==> src/rtl/uproc_core_p.sv <==
// uproc_core_p -- parametrised accumulator microprocessor core.
//
// Each instruction is fetched from external program memory and then executed in a
// separate cycle. The core has an accumulator, a carry flag, a register file and a
// data memory.
//
// Ports:
//   clk         in   rising-edge clock
//   nReset      in   asynchronous, active-low reset
//   imem_req    out  fetch request; held until imem_valid is seen
//   imem_addr   out  fetch address (the PC); stable while imem_req is high
//   imem_valid  in   imem_data valid; only sampled while imem_req is high
//   imem_data   in   instruction word {opcode[4:0], imm[DATA_WIDTH-1:0]}
//   accu        out  accumulator
//   carry       out  carry flag
//   retire      out  one-cycle pulse per executed instruction (HALT does not retire)
//   halted      out  core stopped by HALT; only reset leaves this state
//
// Optional build macro UPROC_TRACE_EN adds trace_pc / trace_ins. These hold the
// PC and instruction of the retiring instruction during the retire cycle, and
// keep their value at all other times.
module uproc_core_p #(
  parameter int DATA_WIDTH     = 8,
  parameter int PC_WIDTH       = 6,
  parameter int REG_ADDR_WIDTH = 4,
  parameter int DMEM_AW        = 6
) (
  input  logic                  clk,
  input  logic                  nReset,
  output logic                  imem_req,
  output logic [PC_WIDTH-1:0]   imem_addr,
  input  logic                  imem_valid,
  input  logic [DATA_WIDTH+4:0] imem_data,
  output logic [DATA_WIDTH-1:0] accu,
  output logic                  carry,
  output logic                  retire,
  output logic                  halted
`ifdef UPROC_TRACE_EN
  ,
  output logic [PC_WIDTH-1:0]   trace_pc,
  output logic [DATA_WIDTH+4:0] trace_ins
`endif
);

  localparam int INS_WIDTH  = DATA_WIDTH + 5;
  localparam int RF_DEPTH   = 1 << REG_ADDR_WIDTH;
  localparam int DMEM_DEPTH = 1 << DMEM_AW;

  localparam logic [1:0] S_FETCH  = 2'd0;
  localparam logic [1:0] S_EXEC   = 2'd1;
  localparam logic [1:0] S_HALTED = 2'd2;

  localparam logic [4:0] OP_LDI  = 5'b00001;
  localparam logic [4:0] OP_LDR  = 5'b00010;
  localparam logic [4:0] OP_LDM  = 5'b00011;
  localparam logic [4:0] OP_STR  = 5'b00100;
  localparam logic [4:0] OP_STM  = 5'b00101;
  localparam logic [4:0] OP_ADDI = 5'b00110;
  localparam logic [4:0] OP_ADD  = 5'b00111;
  localparam logic [4:0] OP_ADC  = 5'b01000;
  localparam logic [4:0] OP_SUB  = 5'b01001;
  localparam logic [4:0] OP_AND  = 5'b01010;
  localparam logic [4:0] OP_OR   = 5'b01011;
  localparam logic [4:0] OP_XOR  = 5'b01100;
  localparam logic [4:0] OP_JMP  = 5'b01101;
  localparam logic [4:0] OP_JC   = 5'b01110;
  localparam logic [4:0] OP_JZ   = 5'b01111;
  localparam logic [4:0] OP_CLRC = 5'b10000;
  localparam logic [4:0] OP_HALT = 5'b10001;

  logic [1:0]            state_r;
  logic [PC_WIDTH-1:0]   pc_r;
  logic [INS_WIDTH-1:0]  ir_r;
  logic [DATA_WIDTH-1:0] accu_r;
  logic                  carry_r;
  logic                  req_r;
  logic                  retire_r;
  logic                  halted_r;
  logic [DATA_WIDTH-1:0] rf_r   [RF_DEPTH];
  logic [DATA_WIDTH-1:0] dmem_r [DMEM_DEPTH];

  logic [4:0]                opcode_s;
  logic [DATA_WIDTH-1:0]     imm_s;
  logic [REG_ADDR_WIDTH-1:0] rf_idx_s;
  logic [DMEM_AW-1:0]        dm_idx_s;
  logic [DATA_WIDTH-1:0]     rf_rd_s;
  logic [DATA_WIDTH-1:0]     dm_rd_s;
  logic [DATA_WIDTH-1:0]     add_b_s;
  logic                      cin_s;
  logic [DATA_WIDTH:0]       sum_s;
  logic [DATA_WIDTH-1:0]     accu_nx_s;
  logic                      carry_nx_s;
  logic [PC_WIDTH-1:0]       pc_inc_s;
  logic [PC_WIDTH-1:0]       pc_nx_s;
  logic                      rf_we_s;
  logic                      dm_we_s;
  logic                      fetch_halt_s;

  // Decode fields of the held instruction; register and memory reads are combinational.
  assign opcode_s     = ir_r[INS_WIDTH-1 -: 5];
  assign imm_s        = ir_r[DATA_WIDTH-1:0];
  assign rf_idx_s     = imm_s[REG_ADDR_WIDTH-1:0];
  assign dm_idx_s     = imm_s[DMEM_AW-1:0];
  assign rf_rd_s      = rf_r[rf_idx_s];
  assign dm_rd_s      = dmem_r[dm_idx_s];
  assign pc_inc_s     = pc_r + PC_WIDTH'(1);
  assign fetch_halt_s = (imem_data[INS_WIDTH-1 -: 5] == OP_HALT);

  // Adder operand select: SUB uses A + ~R + 1, so carry=1 means no borrow.
  always_comb begin
    add_b_s = rf_rd_s;
    cin_s   = 1'b0;
    case (opcode_s)
      OP_ADDI: begin add_b_s = imm_s;    cin_s = 1'b0;    end
      OP_ADC:  begin add_b_s = rf_rd_s;  cin_s = carry_r; end
      OP_SUB:  begin add_b_s = ~rf_rd_s; cin_s = 1'b1;    end
      default: begin add_b_s = rf_rd_s;  cin_s = 1'b0;    end
    endcase
  end

  assign sum_s = {1'b0, accu_r} + {1'b0, add_b_s} + {{DATA_WIDTH{1'b0}}, cin_s};

  // Next architectural state computed from the held instruction.
  always_comb begin
    accu_nx_s  = accu_r;
    carry_nx_s = carry_r;
    pc_nx_s    = pc_inc_s;
    rf_we_s    = 1'b0;
    dm_we_s    = 1'b0;
    case (opcode_s)
      OP_LDI:  accu_nx_s = imm_s;
      OP_LDR:  accu_nx_s = rf_rd_s;
      OP_LDM:  accu_nx_s = dm_rd_s;
      OP_STR:  rf_we_s   = 1'b1;
      OP_STM:  dm_we_s   = 1'b1;
      OP_ADDI, OP_ADD, OP_ADC, OP_SUB: {carry_nx_s, accu_nx_s} = sum_s;
      OP_AND:  accu_nx_s = accu_r & rf_rd_s;
      OP_OR:   accu_nx_s = accu_r | rf_rd_s;
      OP_XOR:  accu_nx_s = accu_r ^ rf_rd_s;
      OP_JMP:  pc_nx_s   = imm_s[PC_WIDTH-1:0];
      OP_JC: begin
        if (carry_r) pc_nx_s = imm_s[PC_WIDTH-1:0];
        else         pc_nx_s = pc_inc_s;
      end
      // The zero test uses the accumulator value from before this instruction.
      OP_JZ: begin
        if (accu_r == '0) pc_nx_s = imm_s[PC_WIDTH-1:0];
        else              pc_nx_s = pc_inc_s;
      end
      OP_CLRC: carry_nx_s = 1'b0;
      OP_HALT: pc_nx_s    = pc_r;
      default: pc_nx_s    = pc_inc_s;
    endcase
  end

  // Fetch/execute sequencer. After reset, imem_req is low for one cycle before the first fetch.
  always_ff @(posedge clk or negedge nReset) begin
    if (!nReset) begin
      state_r  <= S_FETCH;
      pc_r     <= '0;
      ir_r     <= '0;
      accu_r   <= '0;
      carry_r  <= 1'b0;
      req_r    <= 1'b0;
      retire_r <= 1'b0;
      halted_r <= 1'b0;
    end else begin
      case (state_r)
        S_FETCH: begin
          if (!req_r) begin
            req_r <= 1'b1;
          end else if (imem_valid) begin
            ir_r     <= imem_data;
            req_r    <= 1'b0;
            retire_r <= !fetch_halt_s;
            state_r  <= S_EXEC;
          end
        end
        S_EXEC: begin
          accu_r   <= accu_nx_s;
          carry_r  <= carry_nx_s;
          pc_r     <= pc_nx_s;
          retire_r <= 1'b0;
          if (opcode_s == OP_HALT) begin
            halted_r <= 1'b1;
            state_r  <= S_HALTED;
          end else begin
            req_r   <= 1'b1;
            state_r <= S_FETCH;
          end
        end
        S_HALTED: begin
          req_r    <= 1'b0;
          retire_r <= 1'b0;
        end
        default: begin
          state_r <= S_FETCH;
          req_r   <= 1'b0;
        end
      endcase
    end
  end

  // Register file: cleared on reset, written from the accumulator by STR.
  always_ff @(posedge clk or negedge nReset) begin
    if (!nReset) begin
      for (int i = 0; i < RF_DEPTH; i++) rf_r[i] <= '0;
    end else if (state_r == S_EXEC && rf_we_s) begin
      rf_r[rf_idx_s] <= accu_r;
    end
  end

  // Data memory: cleared on reset, written from the accumulator by STM.
  always_ff @(posedge clk or negedge nReset) begin
    if (!nReset) begin
      for (int i = 0; i < DMEM_DEPTH; i++) dmem_r[i] <= '0;
    end else if (state_r == S_EXEC && dm_we_s) begin
      dmem_r[dm_idx_s] <= accu_r;
    end
  end

`ifdef UPROC_TRACE_EN
  logic [PC_WIDTH-1:0]  trace_pc_r;
  logic [INS_WIDTH-1:0] trace_ins_r;

  // Trace capture happens at the accept edge, so the values line up with the retire pulse.
  always_ff @(posedge clk or negedge nReset) begin
    if (!nReset) begin
      trace_pc_r  <= '0;
      trace_ins_r <= '0;
    end else if (state_r == S_FETCH && req_r && imem_valid && !fetch_halt_s) begin
      trace_pc_r  <= pc_r;
      trace_ins_r <= imem_data;
    end
  end

  assign trace_pc  = trace_pc_r;
  assign trace_ins = trace_ins_r;
`endif

  assign imem_req  = req_r;
  assign imem_addr = pc_r;
  assign accu      = accu_r;
  assign carry     = carry_r;
  assign retire    = retire_r;
  assign halted    = halted_r;

endmodule

==> config.mk <==
export PLATFORM = ihp-sg13g2
export DESIGN_NAME = uproc_core_p
export DESIGN_NICKNAME = d
export VERILOG_FILES = /design/src/rtl/uproc_core_p.sv
export SDC_FILE = /design/constraint.sdc
export NUM_CORES = 1
export LEC_CHECK = 0
export ABC_CLOCK_PERIOD_IN_PS = 2300
export BUFFER_PORTS_ARGS = -buffer_cell sg13g2_buf_2
export CELL_PAD_IN_SITES_DETAIL_PLACEMENT = 1
export CELL_PAD_IN_SITES_GLOBAL_PLACEMENT = 1
export CORE_ASPECT_RATIO = 1.2
export CORE_UTILIZATION = 49
export CTS_BUF_LIST = sg13g2_buf_8
export CTS_CLUSTER_SIZE = 4
export DETAILED_ROUTE_END_ITERATION = 12
export PLACE_DENSITY_LB_ADDON = 0.08
export SYNTH_ARGS = -nofsm -noshare
export SYNTH_HDL_FRONTEND = slang
export SYNTH_SLANG_ARGS = --single-unit
==> constraint.sdc <==
create_clock -name clk -period 2.3 [get_ports clk]
set_input_delay 0.345 -clock clk [delete_from_list [all_inputs] [get_ports clk]]
set_output_delay 0.345 -clock clk [all_outputs]
set_load 0.02 [all_outputs]
---- Word-level counts from Yosys, hierarchy flattened ----
Cells that the tools add are included.
operators by class
  muxes and demuxes ....................... 32
  equality and inequality tests ........... 23
  $lt $le $gt $ge ......................... 4
  bitwise operators ....................... 8
  reductions and logical operators ........ 19
  add/sub/neg operators ................... 3
operators by type and width
  kind                                                  count
  bitwise mux 512 bit                                   1
  bitwise mux 128 bit                                   1
  case mux 8 bit (7 select lines)                       1
  binary-select mux 8 bit (select 6 bit)                1
  demux 8 bit (select 6 bit)                            1
  2-to-1 mux 8 bit                                      6
  equality test 5 x 4 -> 1 bit (second input constant)  8
  binary-select mux 8 bit (select 4 bit)                1
  demux 8 bit (select 4 bit)                            1
  case mux 6 bit (4 select lines)                       1
  equality test 5 x 3 -> 1 bit (second input constant)  4
  case mux 8 bit (2 select lines)                       1
  equality test 5 bit (second input constant)           3
  2-to-1 mux 6 bit                                      2
  equality test 5 x 2 -> 1 bit (second input constant)  2
  adder 8 x 8 -> 9 bit                                  1
  adder 9 x 1 -> 9 bit                                  1
  AND reduction 3 bit                                   3
  AND 8 bit                                             1
  logical NOT 8 bit                                     1
  inverter 8 bit                                        1
  OR 8 bit                                              1
  case mux 1 bit (2 select lines)                       4
  AND reduction 2 bit                                   4
  23 further kinds                                      38
word-level totals
  bits in registers ....................... 673
  output and inout bits ................... 18

---- Logic depth before layout (Yosys ltp) ----
Gate-level depths: netlist of run 1.
  depth in word-level cells ............... 9
  gate-level depth with buffers ........... 18
  mapped depth without buffers ............ 11

---- Least setup slack after synthesis of run 1 ----
Ideal clock, no wire load.
  path type ............................... register to register
  start ................................... reg ir_r[3]
  end ..................................... reg accu_r[7] (netlist: accu[7])
  clock period less this slack ............ 2217 ps
  required time ........................... 2168 ps
  setup slack ............................. 83 ps
  arrival time ............................ 2085 ps
  cell stages (with the launch flop) ...... 18
  path through ............................ dfrbpq_1 -> buf_16 -> mux4_1 -> mux4_1 -> buf_4 -> and3_1 -> buf_4 -> nor3_2 -> o21ai_1 -> buf_4 -> o21ai_1 -> nand3_1 -> buf_4 -> a221oi_1 -> nand3_1 -> buf_4 -> mux2_1 -> nand4_1
between the ends
  longest elaborated chain between the ends .. 9
ends and longest elaborated chain
  what                                                  RTL line  source
  from (decl)                                           73        logic [INS_WIDTH-1:0] ir_r;
  from (signal assigned)                                173       ir_r <= imem_data;
  inverter 4 -> 5 bit (implied by the code)             104       assign rf_rd_s = rf_r[rf_idx_s];
  binary-select mux 8 bit (select 4 bit)                104
  2-to-1 mux 8 bit (implied by the code) (2 in series)  104
  inverter 8 bit                                        116       OP_SUB: begin add_b_s = ~rf_rd_s; cin_s = 1'b1; end
  case mux 8 bit (2 select lines)                       113       case (opcode_s)
  adder 8 x 8 -> 9 bit                                  121       assign sum_s = {1'b0, accu_r} + {1'b0, add_b_s} + {{DATA_WIDTH{1'b0}}, cin_s};
  adder 9 x 1 -> 9 bit                                  121
  case mux 8 bit (7 select lines) (*)                   130       case (opcode_s)
  to (signal assigned)                                  180       accu_r <= accu_nx_s;
  to (decl)                                             74        logic [DATA_WIDTH-1:0] accu_r;
Every way passes the cells marked *; elsewhere a longest branch is shown, timed or not. The select of a mux whose other input is x is not followed.
A chain may end at the register's enable or synchronous reset.

---- Worst setup path in the final report of run 1 ----
  start ................................... reg ir_r[3]
  end ..................................... reg carry_r (netlist: carry)
between the ends
  longest elaborated chain between the ends .. 9
ends and longest elaborated chain
  what                                                  RTL line  source
  inverter 4 -> 5 bit (implied by the code)             104
  binary-select mux 8 bit (select 4 bit)                104
  2-to-1 mux 8 bit (implied by the code) (2 in series)  104
  inverter 8 bit                                        116
  case mux 8 bit (2 select lines) (*)                   113
  adder 8 x 8 -> 9 bit (*)                              121
  adder 9 x 1 -> 9 bit (*)                              121
  case mux 1 bit (2 select lines) (*)                   130
  to (signal assigned)                                  181       carry_r <= carry_nx_s;
  to (decl)                                             75        logic carry_r;
Marks and branches as above.

==> results of run 1 <==
## sequential cells by signal (all words and copies together) (netlist names)
name       cells
dmem_r       512
carry          1
rf_r         128
retire         1
accu           8
imem_addr      6
halted         1
ir_r          13
imem_req       1
state_r        2
## worst reg2reg max path, stage delays in order, from the launching register on
cell and delay [ns]:
dfrbpq_2 0.21, buf_16 0.09, mux4_1 0.22, mux4_1 0.27
o21ai_1 0.21, nor3_2 0.08, o21ai_1 0.19, o21ai_1 0.13
nand3_1 0.09, buf_2 0.11, nand4_1 0.14, nand3_1 0.12
buf_2 0.11, nand4_1 0.12, nand4_1 0.06
## placed cells by master (no fill, tap or decap), drive strengths merged
cell type	netlist	routed
nor2b	6	6
nand3	13	13
a21oi	30	30
nand3b	3	3
and2	8	8
xnor2	5	5
o21ai	332	332
a22oi	13	13
nor2	72	72
buf	331	796
xor2	1	1
nor4	7	7
a221oi	18	18
and4	3	3
nand2	363	363
mux4	206	206
nand4	6	6
or3	3	3
or2	7	7
mux2	376	376
nor3	21	21
nand2b	18	18
a21o	11	11
or4	3	3
and3	7	7
inv	27	29
dfrbpq	673	673
## metrics by stage
step / total power, mW / setup slack, ns / TNS [ns] / instances / util (%)
2_1_floorplan: 24.6 / 0.0830 / 0 / 2563 / -
3_3_place_gp: 27.1 / 0.00559 / 0 / 2794 / 50.7
3_5_place_dp: 27.2 / -0.0534 / -0.0899 / 2794 / 50.7
4_1_cts: 38.2 / 0.000810 / 0 / 3023 / 55.3
5_1_grt: 39.5 / -0.110 / -0.337 / 3030 / 55.4
6_report: 38.2 / 0.0263 / 0 / 3030 / 55.4
## layer usage
metal   routed length, um  up-vias  track usage (%)
Metal1                  -    10800                -
Metal2              70100    10900             28.3
Metal3              58600      280             18.8
Metal4               2310        2            0.106
Metal5                 23        -                0
## power by group
group,switching [mW],internal (mW)
combinational,4.76,5.05
clock,3.78,7.22
sequential,0.490,16.9
## worst paths after layout
kind | to | slack (ns) | startpoint
hold reg to reg | rf_r[29] | 0.28 | rf_r[29]
hold / removal | ir_r[5] | 0.07 | imem_data[5]
setup / recovery | carry | 0.03 | ir_r[3]
min in group asynchronous | dmem_r[75] | 0.36 | nReset
setup reg to reg | carry | 0.03 | ir_r[3]
max in group asynchronous | dmem_r[335] | 1.26 | nReset
## final cells by class
type                    instances  area share, %
inverters                      27          0.225
clock buffers                 227           8.10
flip-flops and latches        673           49.9
repair buffers                569           7.26
multi-input cells            1532           34.5
clock inverters                 2         0.0192
## logic make-up after synthesis
family                 synth area share [%]
flip-flops                             56.1
multiplexers                           25.0
AND/OR/NAND/NOR                        7.21
AO/OA/AOI/OAI                          6.52
buffers and inverters                  5.09
XOR/XNOR                              0.148
## what timing repair did
| action | in CTS | in global routing |
|---|---|---|
| gates resized for setup | 4 | 27 |
| endpoints found under the setup margin | 4 | 41 |
| setup buffers | 0 | 7 |
| pin swaps | 0 | 16 |
==> qor.yml, run 1 <==
worst_setup_path:
  path_class: "reg2reg"
  critPathCaptureType: "flop"
  path_delay_family: "simple AND/OR/NAND/NOR gates"
  worstRegToRegCells: 14
  cp.arrival_ns: 2.59
  critPathMaxFanout: 8
  cp.depth: 14
  cp_slowest_cell: "mux4_1"
  worstPathBufferInverterCount: 3
  slowest_delay_ns: 0.27
  critPathLaunchType: "flop"
  cp_cell_sequence: "buf_16 > mux4_1 > mux4_1 > o21ai_1 > nor3_2 > o21ai_1 > o21ai_1 > nand3_1 > buf_2 > nand4_1 > nand3_1 > buf_2 > nand4_1 > nand4_1"
  crit_required_ns: 2.62
sta:
  drv_fanout: 1
  holdWs_ns: 0.0727
  relSlewSlack_pct: 76.3
  hold_viol: 0
  max_freq_ghz: 0.440
  tightest_slew_ns: 0.593
  fin_skew_ns: 0.0187
  post-route-period-util_pct: 98.9
  finalMaxSlewViolations: 0
  rsz0062_at_grt: "true"
  setup_viol: 0
  fin_crit_ns: 2.27
cts:
  clk_pin_slew_ns: 0.03
  htreeDepth: 5
  clockBufferDepth: 4
  cts_hold_buf: 0
  clock-sinks: 673
  cts_buffers: 218
  cts_tree: "done"
  clock_latency_ns: 0.45
  clock-root-buffer: "buf_8"
die:
  design.die.area_sq_um: 146000
  fp.dieH_um: 414
  ios: 34
  rows: 100
  die_x_um: 351
  start_util_pct: 49.2
  core_sq_um: 119000
  taps: 0
cells_and_area:
  drive_gt1_share_pct: 13.6
  synthToLayoutAreaGrowth_pct: 12.5
  nets: 3037
  design_area_sq_um: 66100
  nFillCells: 6828
  multi_input_area_sq_um: 22800
  seqCellArea_sq_um: 33000
  diodes: 0
pwr:
  powerDensity_nw_per_um2: 578
  p_leak_nw: 3540
  irDropWorstVdd_mv: 39.9
synthesis:
  netlist_area_sq_um: 58800
  netlist_top_cells_count: "dfrbpq_1 (673), mux2_1 (376), nand2_1 (363)"
  syn_nets: 2579
  syn_inst: 2563
  ys_seq_area_share_pct: 56.1
  synth_top_area_share_pct: 56.1
  synth_most_common_cell: "dfrbpq_1"
  synth-seq-cells: 673
  avgSynthCellArea_sq_um: 22.9
  synth_top_area_cell: "dfrbpq_1"
  yosysWarnings: 1
  synth_cell_types: 37
  synthTopCellsByArea: "dfrbpq_1 (56%), mux4_1 (13%), mux2_1 (12%)"
  ys.flop_type: "dfrbpq_1"
drt:
  drt-total-wl_mm: 131
  drt-initial-drc-count: 1166
  vias_per_cell: 7.27
  ant_nets: 0
  wl_per_cell_um: 43.3
  drc: 0
  vias: 22000
  dr.pass1.iters: 4
global_route:
  grt_pass1_vias: 23700
  grt_max_degree: 17
  grt_pass1_wl_mm: 193
  antenna_found_initial: 1
  gr-total-overflow: 0
  grt_usage_pct: 11.6
worst_hold_path:
  hold_depth: 3
  holdCritPathClass: "in2reg"
status:
  violations: "max-fanout violations"
  status: "finished, violations left"
placement:
  dpl_cell_area_sq_um: 60600
  finalWeightedCongestion: 0.462
  place_hpwl_mm: 98.1
  place.port_buffers: 33
flow_run:
  drv_cap: 0
No activity file was read; power rests on OpenSTA's default activity.
==> run 2: changes to the inputs <==
--- a/config.mk
+++ b/config.mk
@@ -10,7 +10,7 @@
 export CELL_PAD_IN_SITES_DETAIL_PLACEMENT = 1
 export CELL_PAD_IN_SITES_GLOBAL_PLACEMENT = 1
 export CORE_ASPECT_RATIO = 1.2
-export CORE_UTILIZATION = 49
+export CORE_UTILIZATION = 25
 export CTS_BUF_LIST = sg13g2_buf_8
 export CTS_CLUSTER_SIZE = 4
 export DETAILED_ROUTE_END_ITERATION = 12
==> run 2 against run 1 <==
Against the previous run: the flow finishes with violations (max-fanout violations, negative setup slack); non-clock buffer count increased by 79; sequential cell count stayed put; cell count is 2.6% higher; combinational power up 8%; critical path type unchanged; highest routed layer unchanged.
==> qor.yml, run 2 (synthesis gave the netlist of run 1 again) <==
die:
  core_sq_um: 234000  # +96%
  rows: 140  # +40%
  die_x_um: 478  # +36%
  design.die.area_sq_um: 270000  # +86%
  ios: 34  # unchanged
  fp.dieH_um: 566  # +37%
  start_util_pct: 25.1  # -24 points
  taps: 0  # unchanged
sta:
  relSlewSlack_pct: 77.1  # +0.78 points
  fin_crit_ns: 2.32  # +0.0418 ns
  finalMaxSlewViolations: 0  # unchanged
  tns_ns: -0.0255  # -0.0255 ns
  tightest_slew_ns: 0.574  # -0.0194 ns
  max_freq_ghz: 0.432  # -1.8%
  fin_skew_ns: 0.0470  # +0.0283 ns
  worst_slack_ns: -0.0155  # -0.0418 ns
  setup_viol: 2  # +2
  hold_viol: 0  # unchanged
  rsz0062_at_grt: "true"
  post-route-period-util_pct: 101  # +1.8 points
  drv_fanout: 1  # unchanged
  holdWs_ns: 0.103  # +0.0304 ns
pwr:
  p_clk_share_pct: 28.6  # -0.2 points
  p_leak_nw: 10600  # +200%
  p_int_mw: 29.5  # +1.0%
  powerDensity_nw_per_um2: 576  # -0.47%
  p_seq_share_pct: 44.3  # -1.3 points
  combPwrFrac_pct: 27.1  # +1.5 points
  irDropWorstVdd_mv: 11.9  # -70%
  swShare_pct: 24.6  # +1.0 points
  p_total_mw: 39.2  # +2.4%
  p_switching_mw: 9.64  # +6.8%
drt:
  dr_wl_metal4_mm: 1.77  # -23%
  ant_nets: 0  # unchanged
  vias_per_cell: 7.15  # -1.6%
  metal3_length_mm: 69.0  # +18%
  wl_metal2_mm: 87.4  # +25%
  drt-total-wl_mm: 158  # +21%
  vias: 22200  # +0.93%
  drt-initial-drc-count: 952  # -18%
  wl_per_cell_um: 50.9  # +18%
  dr.pass1.iters: 5  # +1
  drc: 0  # unchanged
cells_and_area:
  drive_gt1_share_pct: 16.0  # +2.3 points
  top_register: "dmem_r"
  final_common_cell: "dfrbpq_1"
  nFillCells: 15800  # +130%
  stdcell_count: 3109  # +2.6%
  final_cell_mix: "dfrbpq_1 (673), buf_1 (388), mux2_1 (375)"
  design_area_sq_um: 68000  # +2.9%
  nets: 3116  # +2.6%
  diodes: 0  # unchanged
  largest_reg_flops: 512  # unchanged
  final_util_pct: 29.1  # -26 points
  reg_top3: "dmem_r (512), rf_r (128), ir_r (13)"
  synthToLayoutAreaGrowth_pct: 15.7
status:
  status: "finished, violations left"
  violations: "max-fanout violations, negative setup slack"
worst_hold_path:
  holdCritPathClass: "in2reg"
  holdPathEnd: "ir_r[11]"
  hold_depth: 2  # -1
  min_from: "imem_data[11]"
worst_setup_path:
  critPathMaxFanout: 3  # -5
  worstPathBufferInverterCount: 2  # -1
  r2r-end: "accu[7]"
  critPathCaptureType: "flop"
  path_class: "reg2reg"
  cp_slowest_cell: "mux4_1"
  critPathLaunchType: "flop"
  crit_required_ns: 2.65  # +0.03 ns
  slowest_delay_ns: 0.27  # about the same
  critPathLaunch: "ir_r[3]"
  path_delay_family: "multiplexers"
  cp_cell_sequence: "buf_2 > mux4_1 > mux4_1 > and3_2 > o21ai_1 > o21ai_1 > o21ai_1 > nand3_1 > a221oi_1 > nand3_1 > buf_1 > mux2_1 > nand4_1"
  crit_path_frequent_cell: "o21ai_1"
  worstReg2RegStart: "ir_r[3]"
  reg2reg_slack_ns: -0.02  # -0.04 ns
  worstRegToRegCells: 13  # -1
  cp.arrival_ns: 2.66  # +0.07 ns
cts:
  clk_pin_slew_ns: 0.03  # about the same
  cts_buffers: 218  # unchanged
  clock-root-buffer: "buf_8"
  clock-sinks: 673  # unchanged
  htreeDepth: 5  # unchanged
  clockBufferDepth: 4  # unchanged
  clock_latency_ns: 0.50  # +0.05 ns
  cts_tree: "done"
placement:
  place_ws_ns: -0.0717  # -0.0183 ns
  dp_cells: 2860  # +2.4%
  place.port_buffers: 33  # unchanged
  finalWeightedCongestion: 0.445  # -3.8%
  place_hpwl_mm: 121  # +23%
  dpl_cell_area_sq_um: 62400  # +3.0%
flow_run:
  drv_cap: 0  # unchanged
global_route:
  grt_pass1_wl_mm: 224  # +16%
  grt_usage_pct: 7.56  # -4.0 points
  antenna_found_initial: 0  # -1
  grt_max_degree: 17  # unchanged
  gr-total-overflow: 0  # unchanged
  grt_pass1_vias: 24900  # +5.0%
-- run 2: cell types whose count changed in the layout (fill, tap and decap cells not counted), moves of 2 or more --
cell,delta
buf_1,-11
buf_8,+61
dfrbpq_1,+2
dlygate4sd3_1,+8
buf_4,+37
dfrbpq_2,-2
buf_2,-16
-- run 2: area by class of cell --
class,count,area [sq um],area share (%)
Sequential cell,673,33000,48.5
Multi-Input combinational cell,1532,22900,33.6
Timing Repair Buffer,648,6680,9.82
Clock buffer,227,5350,7.87
Inverter,27,149,0.219
Clock inverter,2,12.7,0.0187
-- run 2: worst max path at each step --
stage | endpoint | cells past startpoint
final | accu[7] | 13
after global routing | carry | 15
after CTS | carry | 15
after detailed placement | dmem_r[394] | 12
after global placement | dmem_r[393] | 13
after floorplan | accu[7] | 17
-- run 2: per-layer routing --
metal	global-route usage (%)	vias up	share of wire [%]
Metal2	18.8	11000	55
Metal5	0	-	0.0013
Metal4	0.0891	2	1.1
Metal3	11.9	192	44
Metal1	-	11000	-
-- run 2: timing repair --
action                                  4_1_cts  5_1_grt
cloned                                        0        0
hold buffers                                  7        1
gates resized for setup                       2       11
setup buffers                                 4        8
hold endpoints to repair                      7        1
endpoints found under the setup margin       25       38
pin swaps                                     7       11
-- run 2: worst reg2reg max path: stages, from the launching register on --
cell      delay [ns]
dfrbpq_1        0.20
buf_2           0.11
mux4_1          0.23
mux4_1          0.27
and3_2          0.15
o21ai_1         0.11
o21ai_1         0.12
o21ai_1         0.14
nand3_1         0.14
a221oi_1        0.20
nand3_1         0.15
buf_1           0.12
mux2_1          0.15
nand4_1         0.11
-- run 2: power groups by stage --
stage          Combinational, mW  Sequential (mW)  Clock (mW)
2_1_floorplan               7.29             17.3           0
3_3_place_gp                10.7             17.5           0
3_5_place_dp                10.8             17.5           0
4_1_cts                     10.8             17.4        11.3
5_1_grt                     11.5             17.4        11.9
6_report                    10.6             17.4        11.2
